<file path="src/rtl/conv_sched_if.sv">
// ---------------------------------------------------------------------------
// conv_sched_if
// Bundles the handshake and memory-control signals that connect the
// convolution scheduler to the testbench or to the surrounding datapath.
//
// Signals are named from the scheduler's point of view:
//   i_start       frame ready in the input buffer
//   i_out_ready   output buffer can take one group of P results
//   o_addr_x      P packed x read addresses, lane j at [j*ADDRX +: ADDRX]
//   o_addr_f      filter ROM address shared by all lanes
//   o_clr_acc     clear lane accumulators
//   o_en_acc      accumulate current memory outputs
//   o_valid_op    write lane accumulators to the output buffer
//   o_start_addr  output index of lane 0 for the group being written
//   o_lane_mask   lanes whose output index is inside the frame
//   o_busy        scheduler is not idle
//   o_conv_done   one-cycle pulse after the last group of a frame
//
// Modports:
//   master  drives start/out_ready and observes the scheduler outputs
//   slave   the scheduler itself
// ---------------------------------------------------------------------------
interface conv_sched_if #(
  parameter int ADDRX = 5,
  parameter int ADDRF = 4,
  parameter int P     = 3
);
  logic                 i_start;
  logic                 i_out_ready;
  logic [P*ADDRX-1:0]   o_addr_x;
  logic [ADDRF-1:0]     o_addr_f;
  logic                 o_clr_acc;
  logic                 o_en_acc;
  logic                 o_valid_op;
  logic [ADDRX-1:0]     o_start_addr;
  logic [P-1:0]         o_lane_mask;
  logic                 o_busy;
  logic                 o_conv_done;

  modport master (
    output i_start, i_out_ready,
    input  o_addr_x, o_addr_f, o_clr_acc, o_en_acc, o_valid_op,
           o_start_addr, o_lane_mask, o_busy, o_conv_done
  );

  modport slave (
    input  i_start, i_out_ready,
    output o_addr_x, o_addr_f, o_clr_acc, o_en_acc, o_valid_op,
           o_start_addr, o_lane_mask, o_busy, o_conv_done
  );
endinterface

</file>
<file path="src/rtl/conv_sched.sv">
// ---------------------------------------------------------------------------
// conv_sched
// Address and control sequencer for a P-lane 1-D convolution engine.
// A frame of LENX inputs produces SIZE = LENX-LENF+1 outputs, computed in
// NGRP groups of P lanes. For each group the scheduler clears the lane
// accumulators, streams LENF taps of x/filter addresses, waits one cycle for
// the last memory read to land, then strobes the group into the output
// buffer. Backpressure is honoured only between groups.
//
// Ports:
//   clk    rising-edge clock
//   rst_n  asynchronous active-low reset
//   bus    conv_sched_if slave modport (see interface header)
// ---------------------------------------------------------------------------
module conv_sched #(
  parameter int ADDRX = 5,
  parameter int ADDRF = 4,
  parameter int LENX  = 32,
  parameter int LENF  = 9,
  parameter int P     = 3
) (
  input  logic         clk,
  input  logic         rst_n,
  conv_sched_if.slave  bus
);

  localparam int SIZE = LENX - LENF + 1;
  localparam int NGRP = (SIZE + P - 1) / P;
  localparam int GW   = (NGRP > 1) ? $clog2(NGRP) : 1;
  localparam int KW   = (LENF > 1) ? $clog2(LENF + 1) : 1;
  // Wide enough for g*P + j + k with generous headroom.
  localparam int IW   = 16;

  typedef enum logic [2:0] {
    S_IDLE,
    S_CLR,
    S_RUN,
    S_DRAIN,
    S_WRITE,
    S_WAIT,
    S_DONE
  } state_t;

  state_t          r_state;
  state_t          w_nextState;
  logic [GW-1:0]   r_grp;
  logic [KW-1:0]   r_tap;
  logic            r_enAcc;
  logic            w_lastTap;
  logic            w_lastGrp;
  logic [IW-1:0]   w_outIdx [P];
  logic [IW-1:0]   w_rdIdx  [P];

  assign w_lastTap = (r_tap == KW'(LENF - 1));
  assign w_lastGrp = (r_grp == GW'(NGRP - 1));

  // Per-lane output index (g*P+j) and the x index read for the current tap.
  for (genvar j = 0; j < P; j++) begin : g_lane
    assign w_outIdx[j] = IW'(r_grp) * IW'(P) + IW'(j);
    assign w_rdIdx[j]  = w_outIdx[j] + IW'(r_tap);
  end

  // State register.
  always_ff @(posedge clk or negedge rst_n) begin
    if (!rst_n) begin
      r_state <= S_IDLE;
    end else begin
      r_state <= w_nextState;
    end
  end

  // Group/tap counters and the accumulate enable. en_acc lags the address
  // issue by one cycle to line up with the synchronous memory read.
  always_ff @(posedge clk or negedge rst_n) begin
    if (!rst_n) begin
      r_grp   <= '0;
      r_tap   <= '0;
      r_enAcc <= 1'b0;
    end else begin
      r_enAcc <= (r_state == S_RUN);
      case (r_state)
        S_CLR:   r_tap <= '0;
        S_RUN:   r_tap <= r_tap + 1'b1;
        S_WRITE: if (!w_lastGrp) r_grp <= r_grp + 1'b1;
        S_DONE:  r_grp <= '0;
        default: ;
      endcase
    end
  end

  // Next-state and output decode. Everything defaults to zero so that any
  // state not explicitly driving an output leaves it low.
  always_comb begin
    w_nextState      = r_state;
    bus.o_addr_x     = '0;
    bus.o_addr_f     = '0;
    bus.o_clr_acc    = 1'b0;
    bus.o_en_acc     = r_enAcc;
    bus.o_valid_op   = 1'b0;
    bus.o_start_addr = '0;
    bus.o_lane_mask  = '0;
    bus.o_busy       = (r_state != S_IDLE);
    bus.o_conv_done  = 1'b0;

    case (r_state)
      S_IDLE: begin
        if (bus.i_start) begin
          w_nextState = bus.i_out_ready ? S_CLR : S_WAIT;
        end
      end
      S_CLR: begin
        bus.o_clr_acc = 1'b1;
        w_nextState   = S_RUN;
      end
      S_RUN: begin
        bus.o_addr_f = ADDRF'(r_tap);
        // Only lanes past the end of the frame can run off the input; clamp
        // them to the last sample so the read stays in bounds.
        for (int j = 0; j < P; j++) begin
          if (w_rdIdx[j] > IW'(LENX - 1)) begin
            bus.o_addr_x[j*ADDRX +: ADDRX] = ADDRX'(LENX - 1);
          end else begin
            bus.o_addr_x[j*ADDRX +: ADDRX] = w_rdIdx[j][ADDRX-1:0];
          end
        end
        if (w_lastTap) begin
          w_nextState = S_DRAIN;
        end
      end
      S_DRAIN: begin
        w_nextState = S_WRITE;
      end
      S_WRITE: begin
        bus.o_valid_op   = 1'b1;
        bus.o_start_addr = w_outIdx[0][ADDRX-1:0];
        for (int j = 0; j < P; j++) begin
          bus.o_lane_mask[j] = (w_outIdx[j] < IW'(SIZE));
        end
        if (w_lastGrp) begin
          w_nextState = S_DONE;
        end else begin
          w_nextState = bus.i_out_ready ? S_CLR : S_WAIT;
        end
      end
      S_WAIT: begin
        if (bus.i_out_ready) begin
          w_nextState = S_CLR;
        end
      end
      S_DONE: begin
        bus.o_conv_done = 1'b1;
        w_nextState     = S_IDLE;
      end
      default: begin
        w_nextState = S_IDLE;
      end
    endcase
  end

endmodule

</file>
<file path="src/flat_wrapper.sv">
// flat-port wrapper written by rule: the top's interface ports become plain ports
module conv_sched_flat 
#(
  parameter int ADDRX = 5,
  parameter int ADDRF = 4,
  parameter int LENX  = 32,
  parameter int LENF  = 9,
  parameter int P     = 3
)
  (clk, rst_n, bus_i_start, bus_i_out_ready, bus_o_addr_x, bus_o_addr_f, bus_o_clr_acc, bus_o_en_acc, bus_o_valid_op, bus_o_start_addr, bus_o_lane_mask, bus_o_busy, bus_o_conv_done);
  conv_sched_if #(.ADDRX(ADDRX), .ADDRF(ADDRF), .P(P)) bus_i ();
  input  logic clk;
  input  logic rst_n;
  input wire logic [$bits(bus_i.i_start)-1:0] bus_i_start;
  input wire logic [$bits(bus_i.i_out_ready)-1:0] bus_i_out_ready;
  output wire logic [$bits(bus_i.o_addr_x)-1:0] bus_o_addr_x;
  output wire logic [$bits(bus_i.o_addr_f)-1:0] bus_o_addr_f;
  output wire logic [$bits(bus_i.o_clr_acc)-1:0] bus_o_clr_acc;
  output wire logic [$bits(bus_i.o_en_acc)-1:0] bus_o_en_acc;
  output wire logic [$bits(bus_i.o_valid_op)-1:0] bus_o_valid_op;
  output wire logic [$bits(bus_i.o_start_addr)-1:0] bus_o_start_addr;
  output wire logic [$bits(bus_i.o_lane_mask)-1:0] bus_o_lane_mask;
  output wire logic [$bits(bus_i.o_busy)-1:0] bus_o_busy;
  output wire logic [$bits(bus_i.o_conv_done)-1:0] bus_o_conv_done;
  assign bus_i.i_start = bus_i_start;
  assign bus_i.i_out_ready = bus_i_out_ready;
  assign bus_o_addr_x = bus_i.o_addr_x;
  assign bus_o_addr_f = bus_i.o_addr_f;
  assign bus_o_clr_acc = bus_i.o_clr_acc;
  assign bus_o_en_acc = bus_i.o_en_acc;
  assign bus_o_valid_op = bus_i.o_valid_op;
  assign bus_o_start_addr = bus_i.o_start_addr;
  assign bus_o_lane_mask = bus_i.o_lane_mask;
  assign bus_o_busy = bus_i.o_busy;
  assign bus_o_conv_done = bus_i.o_conv_done;
  conv_sched #(.ADDRX(ADDRX), .ADDRF(ADDRF), .LENX(LENX), .LENF(LENF), .P(P)) u_core (.clk(clk), .rst_n(rst_n), .bus(bus_i));
endmodule
</file>
<file path="config.mk">
export PLATFORM = asap7
export DESIGN_NAME = conv_sched_flat
export DESIGN_NICKNAME = d
export VERILOG_FILES = /design/src/rtl/conv_sched_if.sv /design/src/rtl/conv_sched.sv /design/src/flat_wrapper.sv
export SDC_FILE = /design/constraint.sdc
export NUM_CORES = 1
export LEC_CHECK = 0
export ABC_AREA = 1
export BUFFER_PORTS_ARGS = -buffer_cell BUFx2_ASAP7_75t_R
export CAP_MARGIN = 10
export CORE_MARGIN = 3
export CORE_UTILIZATION = 54
export CORNER = BC
export CTS_BUF_LIST = BUFx16f_ASAP7_75t_R
export DETAILED_ROUTE_END_ITERATION = 8
export PLACE_DENSITY = 0.81
export SYNTH_ARGS = -nofsm -noshare
export SYNTH_HDL_FRONTEND = slang
export SYNTH_SLANG_ARGS = --single-unit
</file>
<file path="constraint.sdc">
# times in ps, capacitances in fF
create_clock -name clk -period 400 [get_ports clk]
set_input_delay 80 -clock clk [delete_from_list [all_inputs] [get_ports clk]]
set_output_delay 80 -clock clk [all_outputs]
set_load 1 [all_outputs]
</file>
# Word level (Yosys, flattened, before mapping)
# Cells that the tools add are included.
dict set report totals {
  mem_bits_ro 0
  n_memories 0
  regBits 11
  mem_bits_rw 0
  output_inout_bits 32
  elab_cells 55
  latch_bits 0
}
dict set report op_classes {
  bitwise 0
  order_cmp 6
  mux 19
  reduce_logical 6
  eq_ne 12
  n_div 0
  shifts 0
  multipliers 1
  addsub 7
}
# operator n
set op_table {}
lappend op_table {{16-bit by 5-bit > comparator with 1-bit output, second input constant} 3}
lappend op_table {{16-bit by 4-bit adder with 16-bit output} 2}
lappend op_table {{16-bit by 5-bit less-than comparator with 1-bit output, second input constant} 2}
lappend op_table {{3-bit 2-to-1 mux} 7}
lappend op_table {{5-bit 2-to-1 mux} 4}
lappend op_table {{3-bit case mux with 6 select lines} 1}
lappend op_table {{15-bit 2-to-1 mux} 1}
lappend op_table {{3-bit == test, second input constant} 4}
lappend op_table {{4-bit case mux with 2 select lines} 1}
lappend op_table {{5-bit by 1-bit adder with 6-bit output, second input constant} 1}
lappend op_table {{5-bit by 2-bit adder with 6-bit output, second input constant} 1}
lappend op_table {{5-bit by 4-bit adder with 6-bit output} 1}
lappend op_table {{3-bit by 2-bit == test with 1-bit output, second input constant} 2}
lappend op_table {{2-bit != test, second input constant} 3}
lappend op_table {{3-bit case mux with 2 select lines} 1}
lappend op_table {{5-bit less-than comparator, second input constant} 1}
lappend op_table {{3-bit by 2-bit multiplier with 5-bit output, second input constant} 1}
lappend op_table {{4-bit by 1-bit adder with 4-bit output, second input constant} 1}
lappend op_table {{4-bit == test, second input constant} 1}
lappend op_table {{4-bit 2-to-1 mux} 1}
lappend op_table {{2-bit nonzero test} 2}
lappend op_table {{3-bit by 1-bit adder with 3-bit output, second input constant} 1}
lappend op_table {{3-bit by 1-bit == test with 1-bit output, second input constant} 1}
lappend op_table {{3-bit zero test} 1}
lappend op_table {{5 further kinds} 7}

# Longest topological paths before layout
# Gate-level depths: netlist (run 1).
dict set report depth {
  ltp_word 6
  ltp_mapped 12
  ltp_nobuf 10
}

# Least setup slack after synthesis (run 1)
# Ideal clock, no wire load.
dict set report synth_path {
  kind {reg-to-output}
  start {register u_core.r_grp[1]}
  end {output bus_o_addr_x[13]}
  slack_ps 83.9
  n_path_buf 2
  arrival_time_ps 236.1
  path_stages_with_launch 13
  cell_sequence {DFFASRHQNx1 > BUFx6f > NOR2x1 > XOR2x2 > AO21x1 > BUFx3 > XOR2x1 > FAx1 > INVx1 > AOI21x1 > INVx1 > OAI21x1 > NOR2x2}
}
dict set report synth_via {
  elab_chain_len 6
}
# item line
set synth_rtl {}
lappend synth_rtl {{from (decl)} conv_sched.sv:46} ;# logic [GW-1:0] r_grp;
lappend synth_rtl {{from (signal assigned)} conv_sched.sv:84} ;# S_WRITE: if (!w_lastGrp) r_grp <= r_grp + 1'b1;
lappend synth_rtl {{3-bit by 2-bit multiplier with 5-bit output (*)} conv_sched.sv:59} ;# assign w_outIdx[j] = IW'(r_grp) * IW'(P) + IW'(j);
lappend synth_rtl {{5-bit by 2-bit adder with 6-bit output (*)} conv_sched.sv:59}
lappend synth_rtl {{16-bit by 4-bit adder with 16-bit output (*)} conv_sched.sv:60} ;# assign w_rdIdx[j] = w_outIdx[j] + IW'(r_tap);
lappend synth_rtl {{16-bit by 5-bit > comparator with 1-bit output} conv_sched.sv:120} ;# if (w_rdIdx[j] > IW'(LENX - 1)) begin
lappend synth_rtl {{5-bit 2-to-1 mux (*)} conv_sched.sv:120}
lappend synth_rtl {{15-bit 2-to-1 mux (*)} conv_sched.sv:105} ;# case (r_state)
lappend synth_rtl {{to (decl)} flat_wrapper.sv:16} ;# output wire logic [$bits(bus_i.o_addr_x)-1:0] bus_o_addr_x;
# Mark *: on every way between the ends. The rest lies on a longest branch, timed or not.

# Worst setup path in the final report (run 1)
# Ends and elaborated chain as after synthesis.

==> results.json, run 1 <==
{
  "critical_path.endpoint_type": "output pin",
  "whs_path_depth": 1,
  "synth_top_cell_area_share_pct": 22.26,
  "powerDensity_nw_per_um2": 21970,
  "postRouteWirelength_um": 442,
  "cts.clk_slew.worst_paths_ps": 6,
  "global_route.overflow_total": 0,
  "post_cts.resized_instances": 0,
  "max_clock_freq_mhz": 2626,
  "yosysUniqueCellTypes": 29,
  "final.setup.tns_ps": 0,
  "worst_hold_path.endpoint": "u_core.r_state[0]",
  "worst_slew_margin_rel_pct": 62.19,
  "die_h_um": 11.89,
  "first_global_vias": 1351,
  "r2r.worst_path.cells": 5,
  "syn2layout_area_growth_pct": 21.09,
  "cts_hold_buf": 0,
  "power.combinational.fraction_pct": 64.4,
  "static-leakage-power_nw": 14.11,
  "cp.required_ps": 320,
  "place.detailed.hpwl_um": 394.4,
  "timing.rr.start": "u_core.r_state[1]",
  "cts_setup_buffers": 0,
  "slack_of_the_worst_reg_to_reg_path_ps": 173,
  "sequential_cell_area_um2": 4.170,
  "post-synth-top-area-cell": "DFFASRHQNx1",
  "worst-path-max-fanout": 9,
  "clockRootBuffer": "BUFx16f",
  "avgSynthCellArea_um2": 0.1142,
  "min-delay-path-class": "flip-flop to flip-flop",
  "internal-power_uw": 271.7,
  "clk_path_buf_depth": 2,
  "fin_crit_ps": 380.7,
  "crit-reg2reg-capture": "u_core.r_tap[2]",
  "drive_above_1_share_pct": 40.80,
  "grt_setup_unrepaired": "no",
  "wl_per_cell_um": 1.834,
  "hold_viol": 0,
  "power.switching_uw": 226.7,
  "multi_input_comb_area_um2": 11.93,
  "synth_top_cells_by_area": "DFFASRHQNx1 22%, OA21x2 7.6%, AND2x2 6.5%",
  "numClockSinks": 11,
  "drtPass1Iterations": 2,
  "pwr-share-seq_pct": 17.8,
  "diodes": 0,
  "layout.filler_cells": 174,
  "vias": 1386,
  "p_clk_share_pct": 17.8,
  "slew_violations": 0,
  "synth.cell_area_um2": 18.74,
  "setup_violations": 0,
  "final_core_occ_pct": 72.04,
  "worst-slew-pin-transition_ps": 121.0,
  "avgViaCountPerCell": 5.751,
  "largest_net_degree_at_the_start_of_global_routing": 20,
  "power_switching_share_pct": 45.49,
  "worst_ir_drop_vdd_mv": 11.86,
  "cts_bufs_inserted": 3,
  "yosys_warnings": 1,
  "antenna_left": 0,
  "critPathArrivalTime_ps": 301,
  "wire_length_of_the_first_global_routing_pass_um": 682,
  "hp-start": "u_core.r_state[2]",
  "core_area_um2": 31.49,
  "gp_congestion": 0.5286,
  "synth_cells": 164,
  "run_status": "finished clean",
  "maxCapViolCount": 0,
  "htree_levels": 1,
  "synth_seq_area_share_pct": 22.26,
  "drt-initial-drc-count": 14,
  "fp.dieArea_um2": 141.4,
  "die_width_um": 11.89,
  "design.final.nets": 211,
  "fin_crit_sh_pct": 95.19,
  "fin_worst_skew_ps": 0.8632,
  "core.rowCount": 20,
  "critical_path_type": "flip-flop to output pin",
  "cp-start-kind": "flip-flop",
  "worst_skew_pair.late_latency_ps": 27,
  "io_pins": 36,
  "io_buffer_count": 35,
  "post-route-drc-count": 0,
  "tritoncts_clock_tree": "built",
  "globalRouteTotalUtil_pct": 3.843,
  "synth-seq-cells": 11,
  "starting_density_pct": 59.49
}
kinds of logic after synthesis:
| kind of cell | after synthesis | share of synthesized area [%] |
|---|---|---|
| other | 1 | 0.2335 |
| AOI/OAI and AO/OA | 44 | 24.59 |
| and+or+nand+nor | 54 | 27.55 |
| buffers and inverters | 42 | 13.85 |
| xor gates and xnor gates | 7 | 6.070 |
| adders and majority gates | 5 | 5.447 |
| DFF | 11 | 22.26 |
how the worst max path moves through the flow:
stage,cells after the start,from,endpoint,slack (ps)
finish,11,u_core.r_grp[1],bus_o_addr_x[13],19
detailed placement,11,u_core.r_grp[1],bus_o_addr_x[13],49
global placement,11,u_core.r_grp[1],bus_o_addr_x[13],58
global route,11,u_core.r_grp[1],bus_o_addr_x[13],8
floorplan,12,u_core.r_grp[1],bus_o_addr_x[13],84
CTS,11,u_core.r_grp[1],bus_o_addr_x[13],19
synth_stat cells:
cell / number
AND2x2: 14
AND2x4: 1
AND3x1: 10
AND4x1: 1
AO21x1: 14
AOI21x1: 7
AOI22x1: 1
BUFx2: 5
BUFx3: 2
BUFx4f: 2
BUFx6f: 3
DFFASRHQNx1: 11
FAx1: 5
INVx1: 27
INVx2: 2
INVx4: 1
NAND2x1: 9
NAND2x2: 1
NOR2x1: 13
NOR2x2: 4
NOR3x1: 1
OA21x2: 14
OA22x2: 1
OAI21x1: 6
OAI22x1: 1
TIEHIx1: 1
XNOR2x2: 1
XOR2x1: 1
XOR2x2: 5
sequential cells by signal, indices dropped and copies added (netlist names):
name and cells:
u_core.r_tap 4, u_core.r_grp 3, u_core.r_state 3, u_core.bus.o_en_acc 1
critical path: stages (launching register included):
cell and delay (ps):
DFFASRHQNx1 68, NOR2x1 22, XOR2x2 25, AO21x1 27
XOR2x1 24, FAx1 27, INVx1 18, AOI21x1 12
INVx1 9, OAI21x1 14, NOR2x2 8, BUFx2 14
power by group through the flow:
| stage | Clock (mW) | Sequential [mW] | Combinational, mW |
|---|---|---|---|
| after CTS | 0.0891 | 0.0884 | 0.324 |
| after global placement | 0 | 0.0877 | 0.318 |
| after floorplan | 0 | 0.0717 | 0.306 |
| after global routing | 0.0910 | 0.0900 | 0.338 |
| after detailed placement | 0 | 0.0887 | 0.324 |
| final | 0.0889 | 0.0885 | 0.321 |
cell usage in the layout (no fill, tap or decap), types with 2 or more instances in the layout:
cell type / instances
NOR2x2: 4
AO21x1: 14
INVx2: 2
OA21x2: 14
DFFASRHQNx1: 11
BUFx2: 35
FAx1: 5
XOR2x2: 5
OAI21x1: 6
BUFx16f: 3
NOR2x1: 13
NAND2x1: 9
TIEHIx1: 11
AND2x2: 14
AND3x1: 10
AOI21x1: 7
INVx1: 28
stage by stage:
step | instance area [µm²] | worst slack (ps) | instances | hold WS (ps) | power, mW
5_1_grt | 22.69 | 8.492 | 241 | 53.02 | 0.5190
3_3_place_gp | 21.68 | 57.82 | 237 | 50.14 | 0.4061
2_1_floorplan | 19.17 | 83.88 | 174 | 47.94 | 0.3772
6_report | 22.69 | 19.25 | 241 | 51.12 | 0.4984
4_1_cts | 22.69 | 18.91 | 241 | 51.07 | 0.5018
3_5_place_dp | 21.68 | 48.95 | 237 | 50.86 | 0.4124
final cells by class:
class | count | area share, %
timing repair buffer | 35 | 11.25
tie | 11 | 2.121
multi-input combinational | 110 | 52.57
clock inverter | 1 | 0.1928
sequential | 11 | 18.38
inverter | 30 | 6.105
tap | 40 | 5.141
clock buffer | 3 | 4.242
per-layer routing:
layer / routed length, µm / vias to the layer above / GRT usage (%) / part of all wire [%]
M1: - / 561 / - / -
M2: 133 / 723 / 6.944 / 30
M3: 217 / 80 / 7.924 / 49
M4: 72 / 22 / 3.129 / 16
M5: 17 / 0 / 0.7574 / 3.8
M6: 0 / 0 / 0 / 0
M7: 0 / - / 0 / 0
No activity file was read; power rests on OpenSTA's default activity.
==> inputs of run 2 (changes only) <==
==> constraint.sdc (replaced) <==
# times in ps, capacitances in fF
create_clock -name clk -period 356 [get_ports clk]
set_input_delay 71.2 -clock clk [delete_from_list [all_inputs] [get_ports clk]]
set_output_delay 71.2 -clock clk [all_outputs]
set_load 1 [all_outputs]
==> results.json, run 2 (synthesized netlist as in run 1, its figures left out) <==
{
  "critical_path_type": "flip-flop to output pin",
  "run_status": "finished clean",
  "top_regs": "u_core.r_tap: 4 flops, u_core.r_grp: 3 flops, u_core.r_state: 3 flops",
  "die_width_um": 11.89,
  "placement.setup.worst_slack_ps": 28.64,
  "cts_hold_buf": 0,
  "worst_skew_pair.late_latency_ps": 28,
  "fin_worst_skew_ps": 0.8957,
  "slowest_stage": "DFFASRHQNx1",
  "largest_register_ffs": 4,
  "die_h_um": 11.89,
  "drt-initial-drc-count": 33,
  "worst_ir_drop_vdd_mv": 12.46,
  "post-route-drc-count": 0,
  "drive_above_1_share_pct": 43.48,
  "fin_crit_ps": 343.3,
  "cp.required_ps": 285,
  "worst_slew_margin_rel_pct": 64.16,
  "static-leakage-power_nw": 14.72,
  "largest-register": "u_core.r_tap",
  "numClockSinks": 11,
  "layout.filler_cells": 163,
  "first_global_vias": 1388,
  "final_common_cell": "BUFx2",
  "finalHoldWorstSlack_ps": 45.22,
  "powerDensity_nw_per_um2": 24760,
  "critPathArrivalTime_ps": 272,
  "hold_viol": 0,
  "io_buffer_count": 35,
  "multi_input_comb_area_um2": 11.94,
  "final.setup.tns_ps": 0,
  "fin_crit_sh_pct": 96.44,
  "antenna_left": 0,
  "clk_path_buf_depth": 2,
  "clockRootBuffer": "BUFx16f",
  "min-delay-path-class": "input pin to asynchronous set/reset pin",
  "largest_net_degree_at_the_start_of_global_routing": 18,
  "slack_of_the_worst_reg_to_reg_path_ps": 137,
  "slew_violations": 0,
  "maxCapViolCount": 0,
  "fp.dieArea_um2": 141.4,
  "cp-start-kind": "flip-flop",
  "critical_path.endpoint_type": "output pin",
  "commonest_cells_after_routing_fill_and_taps_aside": "35 x BUFx2, 27 x INVx1, 14 x AND2x2, 14 x OA21x2",
  "globalRouteTotalUtil_pct": 3.769,
  "r2r.worst_path.cells": 5,
  "cts_bufs_inserted": 3,
  "place.detailed.hpwl_um": 376.8,
  "worst-slew-pin-transition_ps": 114.7,
  "crit-reg2reg-capture": "u_core.r_tap[2]",
  "postRouteWirelength_um": 438,
  "timing.rr.start": "u_core.r_state[1]",
  "vias": 1474,
  "tritoncts_clock_tree": "built",
  "setup_violations": 0,
  "global_route.overflow_total": 0,
  "drtPass1Iterations": 2,
  "io_pins": 36,
  "gp_congestion": 0.5235,
  "diodes": 0,
  "sequence_of_cells_on_the_critical_path": "BUFx3 > AND2x2 > AO21x2 > XOR2x1 > FAx1 > INVx1 > AOI21x1 > INVx1 > OAI21x1 > NOR2x2 > BUFx2",
  "sequential_cell_area_um2": 4.170,
  "design.final.nets": 217,
  "max_clock_freq_mhz": 2913,
  "syn2layout_area_growth_pct": 24.05,
  "core.rowCount": 20,
  "wire_length_of_the_first_global_routing_pass_um": 675,
  "max_stage_delay_ps": 49,
  "wl_per_cell_um": 1.773,
  "grt_setup_unrepaired": "no",
  "path_common_cell": "INVx1",
  "total_power_uw": 575.4,
  "worst-path-max-fanout": 5,
  "final_core_occ_pct": 73.80,
  "avgViaCountPerCell": 5.968,
  "worst_slack_ps": 12.67,
  "cts.clk_slew.worst_paths_ps": 7,
  "core_area_um2": 31.49,
  "htree_levels": 1,
  "starting_density_pct": 59.49
}
run 2: where the power goes:
part | internal (mW) | switching [mW]
Sequential | 0.0626 | 0.0267
Combinational | 0.177 | 0.208
Clock | 0.0775 | 0.0243
Total | 0.317 | 0.259
run 2: repair_timing:
| item | in CTS | in global routing |
|---|---|---|
| endpoints found under the setup margin | 1 | 1 |
| pin swaps | 0 | 1 |
| gates resized for setup | 0 | 1 |
| hold endpoints to repair | 0 | 0 |
| setup buffers | 1 | 1 |
run 2: per-layer routing:
layer	wire, µm	up-vias	GRT usage, %
M7	0	-	0
M6	0	0	0
M5	22	0	1.165
M4	70	23	2.669
M3	203	93	7.313
M2	142	786	7.316
M1	-	572	-
run 2: layout make-up:
class,count,share of cell area (%)
well taps,40,5.019
clock inverters,1,0.2509
flip-flops and latches,11,17.94
inverters,30,5.960
repair buffers,41,13.24
multi-input cells,110,51.38
clock buffers,3,4.141
tie cells,11,2.070
run 2: worst max path at each step:
stage	depth (start not counted)	from	slack, ps	end
floorplan	12	u_core.r_grp[1]	49	bus_o_addr_x[13]
global placement	11	u_core.r_grp[1]	37	bus_o_addr_x[13]
CTS	11	u_core.r_grp[1]	5	bus_o_addr_x[13]
global route	10	u_core.r_grp[0]	2	bus_o_addr_x[3]
finish	11	u_core.r_grp[1]	13	bus_o_addr_x[13]
detailed placement	11	u_core.r_grp[1]	29	bus_o_addr_x[13]
run 2: per-stage QoR:
step	cells	area, µm²
after floorplan	174	19.17
after global routing	247	23.24
after detailed placement	241	22.03
after CTS	246	23.14
after global placement	241	22.03
final	247	23.24
run 2: worst max-delay path, delay by kind of cell, from the launching register on:
family | cells | cell delay [ps]
AOI/OAI and AO/OA | 3 | 52
xor gates and xnor gates | 1 | 21
adders and majority gates | 1 | 26
buffers and inverters | 4 | 66
DFF | 1 | 49
and+or+nand+nor | 2 | 29
==> inputs of run 3 (changes only) <==
--- a/config.mk
+++ b/config.mk
@@ -5,15 +5,14 @@
 export SDC_FILE = /design/constraint.sdc
 export NUM_CORES = 1
 export LEC_CHECK = 0
-export ABC_AREA = 1
 export BUFFER_PORTS_ARGS = -buffer_cell BUFx2_ASAP7_75t_R
 export CAP_MARGIN = 10
 export CORE_MARGIN = 3
-export CORE_UTILIZATION = 54
+export CORE_UTILIZATION = 55
 export CORNER = BC
 export CTS_BUF_LIST = BUFx16f_ASAP7_75t_R
 export DETAILED_ROUTE_END_ITERATION = 8
-export PLACE_DENSITY = 0.81
+export PLACE_DENSITY = 0.82
 export SYNTH_ARGS = -nofsm -noshare
 export SYNTH_HDL_FRONTEND = slang
 export SYNTH_SLANG_ARGS = --single-unit
==> results.json, run 3 <==
{
  "run_status": "finished clean",
  "synth_top_cell_area_share_pct": 21.63,
  "synth-seq-cells": 11,
  "cp-start-kind": "flip-flop",
  "postRouteWirelength_um": 490,
  "largest_family_of_logic_cells_by_synthesized_area": "compound AO/OA/AOI/OAI gates",
  "synth.cell_area_um2": 19.28,
  "clk_path_buf_depth": 2,
  "fin_worst_skew_ps": 0.8592,
  "final_common_cell": "BUFx2",
  "final.setup.tns_ps": 0,
  "largest_net_degree_at_the_start_of_global_routing": 18,
  "core.rowCount": 21,
  "slowest_stage": "DFFASRHQNx1",
  "max_clock_freq_mhz": 2853,
  "internal-power_uw": 389.5,
  "cts.clk_slew.worst_paths_ps": 6,
  "worst-path-max-fanout": 6,
  "synth_seq_area_share_pct": 21.63,
  "busiest_layer": "M3",
  "post_layout_nonfiller_instances": 253,
  "cp_top_family": "simple AND/OR/NAND/NOR gates",
  "min-delay-path-class": "input pin to asynchronous set/reset pin",
  "yosysUniqueCellTypes": 36,
  "die_h_um": 11.92,
  "worst-path-buf-inv": 3,
  "cp.required_ps": 285,
  "compound_cell_area_share_of_the_yosys_netlist_pct": 27.38,
  "placed_cell_count": 242,
  "path_depth": 11,
  "layout.filler_cells": 171,
  "commonest_cells_after_routing_fill_and_taps_aside": "34 x BUFx2, 18 x INVx1, 17 x OA21x2",
  "largest-register": "u_core.r_tap",
  "worst_slew_margin_rel_pct": 70.89,
  "place.detailed.hpwl_um": 397,
  "drt-initial-drc-count": 81,
  "r2r.worst_path.cells": 4,
  "syn2layout_area_growth_pct": 26.78,
  "critical_path.endpoint_type": "output pin",
  "synthFlopType": "DFFASRHQNx1",
  "synth_top_cells_by_area": "DFFASRHQNx1 22%, OA21x2 9.0%, AND2x2 6.4%",
  "synth_cells": 163,
  "sequence_of_cells_on_the_critical_path": "INVx1 > AND2x2 > OR2x2 > XNOR2x2 > FAx1 > BUFx3 > AND4x1 > OA21x2 > AO21x1 > OA21x2 > BUFx3",
  "die_width_um": 11.92,
  "p_clk_share_pct": 14.5,
  "yosys_warnings": 1,
  "slack_of_the_worst_reg_to_reg_path_ps": 161,
  "io_pins": 36,
  "worst_ir_drop_vdd_mv": 14.70,
  "io_buffer_count": 35,
  "global_route.overflow_total": 0,
  "stdcell_area_um2": 24.44,
  "pwr-share-seq_pct": 15.7,
  "critPathArrivalTime_ps": 279,
  "worst-slew-pin-transition_ps": 93.14,
  "post-synth-top-area-cell": "DFFASRHQNx1",
  "globalRoutem4Util_pct": 2.613,
  "core_area_um2": 33.37,
  "fin_crit_ps": 350.5,
  "first_global_vias": 1478,
  "antenna_left": 0,
  "fp.dieArea_um2": 142.1,
  "critical_path_type": "flip-flop to output pin",
  "grt_setup_unrepaired": "yes",
  "ys_async_sr_fraction_pct": 100.0,
  "yosys.area_share.simple_pct": 25.26,
  "drive_above_1_share_pct": 49.76,
  "clockRootBuffer": "BUFx16f",
  "vias": 1618,
  "htree_levels": 1,
  "grt_util_m3_pct": 8.223,
  "placement.setup.worst_slack_ps": 20.35,
  "cts_hold_buf": 0,
  "powerDensity_nw_per_um2": 28090,
  "dpl_cell_area_um2": 22.80,
  "hold_viol": 0,
  "avgViaCountPerCell": 6.395,
  "xor_xnor_share_of_the_synthesized_area_pct": 7.489,
  "numClockSinks": 11,
  "cts_bufs_inserted": 3,
  "starting_density_pct": 57.75,
  "post-route-drc-count": 0,
  "slew_violations": 0,
  "worst_skew_pair.late_latency_ps": 27,
  "globalRouteTotalUtil_pct": 4.139,
  "top_regs": "u_core.r_tap: 4 flops, u_core.r_grp: 3 flops, u_core.r_state: 3 flops",
  "power.switching_uw": 297.0,
  "largest_register_ffs": 4,
  "wire_length_of_the_first_global_routing_pass_um": 751,
  "power_switching_share_pct": 43.26,
  "design.final.nets": 221,
  "drtPass1Iterations": 2,
  "power.combinational.fraction_pct": 69.8,
  "setup_violations": 0,
  "finalHoldWorstSlack_ps": 46.15,
  "static-leakage-power_nw": 15.44,
  "fin_crit_sh_pct": 98.45,
  "gp_congestion": 0.5079,
  "maxCapViolCount": 0,
  "worst_slack_ps": 5.523,
  "max_stage_delay_ps": 53,
  "diodes": 0,
  "grt.m2_usage_pct": 8.156,
  "synth_fa_ha_area_share_pct": 5.976,
  "wl_per_cell_um": 1.937,
  "avgSynthCellArea_um2": 0.1183,
  "tritoncts_clock_tree": "built",
  "synth.cells.most_frequent": "17 x INVx1, 17 x OA21x2, 14 x AND2x2"
}
-- run 3: worst register-to-register path, delay by kind of cell, from the launching register on --
| kind | cells | stage delay, ps |
|---|---|---|
| flops | 1 | 77 |
| compound gates | 2 | 40 |
| simple gates | 1 | 27 |
| buf+inv | 1 | 37 |
-- run 3: path summary, 6_finish.rpt --
check,start,to
worst max-delay path,u_core.r_grp[0],bus_o_addr_x[8]
worst min-delay path,rst_n,u_core.r_grp[0]
worst max register to register,u_core.r_tap[3],u_core.r_state[0]
worst min register to register,u_core.r_tap[2],u_core.r_tap[2]
max in group asynchronous,rst_n,u_core.r_tap[0]
min in group clk,u_core.r_tap[2],u_core.r_tap[2]
-- run 3: kinds of logic (layout without fill, tap and decap cells) --
family / count (synthesis) / count (layout)
flops: 11 / 11
other cells: 1 / 11
buf+inv: 36 / 74
simple gates: 53 / 53
xor+xnor: 9 / 9
compound gates: 47 / 47
fa+ha+maj: 6 / 6
-- run 3: cell type report --
type	instances	area (µm²)	area share, %
Clock buffer	3	0.9623	3.938
Sequential cell	11	4.170	17.06
Timing Repair Buffer	49	3.791	15.51
Multi-Input combinational cell	115	12.74	52.15
Inverter	21	1.021	4.177
Clock inverter	1	0.04374	0.1790
Tap cell	42	1.225	5.012
Tie cell	11	0.4811	1.969
-- run 3: power by group through the flow --
stage	Clock [mW]	Sequential, mW	Combinational [mW]
2_1_floorplan	0	0.0881	0.409
3_3_place_gp	0	0.108	0.454
3_5_place_dp	0	0.109	0.460
4_1_cts	0.0999	0.109	0.465
5_1_grt	0.102	0.110	0.502
6_report	0.0995	0.108	0.479
-- run 3: stage by stage --
stage          power (mW)  utilization (%)
4_1_cts            0.6735            71.87
3_3_place_gp       0.5611            68.33
3_5_place_dp       0.5685            68.33
2_1_floorplan      0.4975                -
6_report           0.6865            73.22
5_1_grt            0.7143            73.22
-- run 3: timing repair --
item,4_1_cts,5_1_grt
pin swaps,1,3
setup buffers,2,5
resized for setup,0,1
endpoints found under the setup margin,1,1
-- run 3: layer usage --
| metal | wire length [µm] | up-vias |
|---|---|---|
| M4 | 76 | 16 |
| M6 | 0 | 0 |
| M3 | 235 | 112 |
| M2 | 164 | 873 |
| M7 | 0 | - |
| M5 | 14 | 0 |
| M1 | - | 617 |
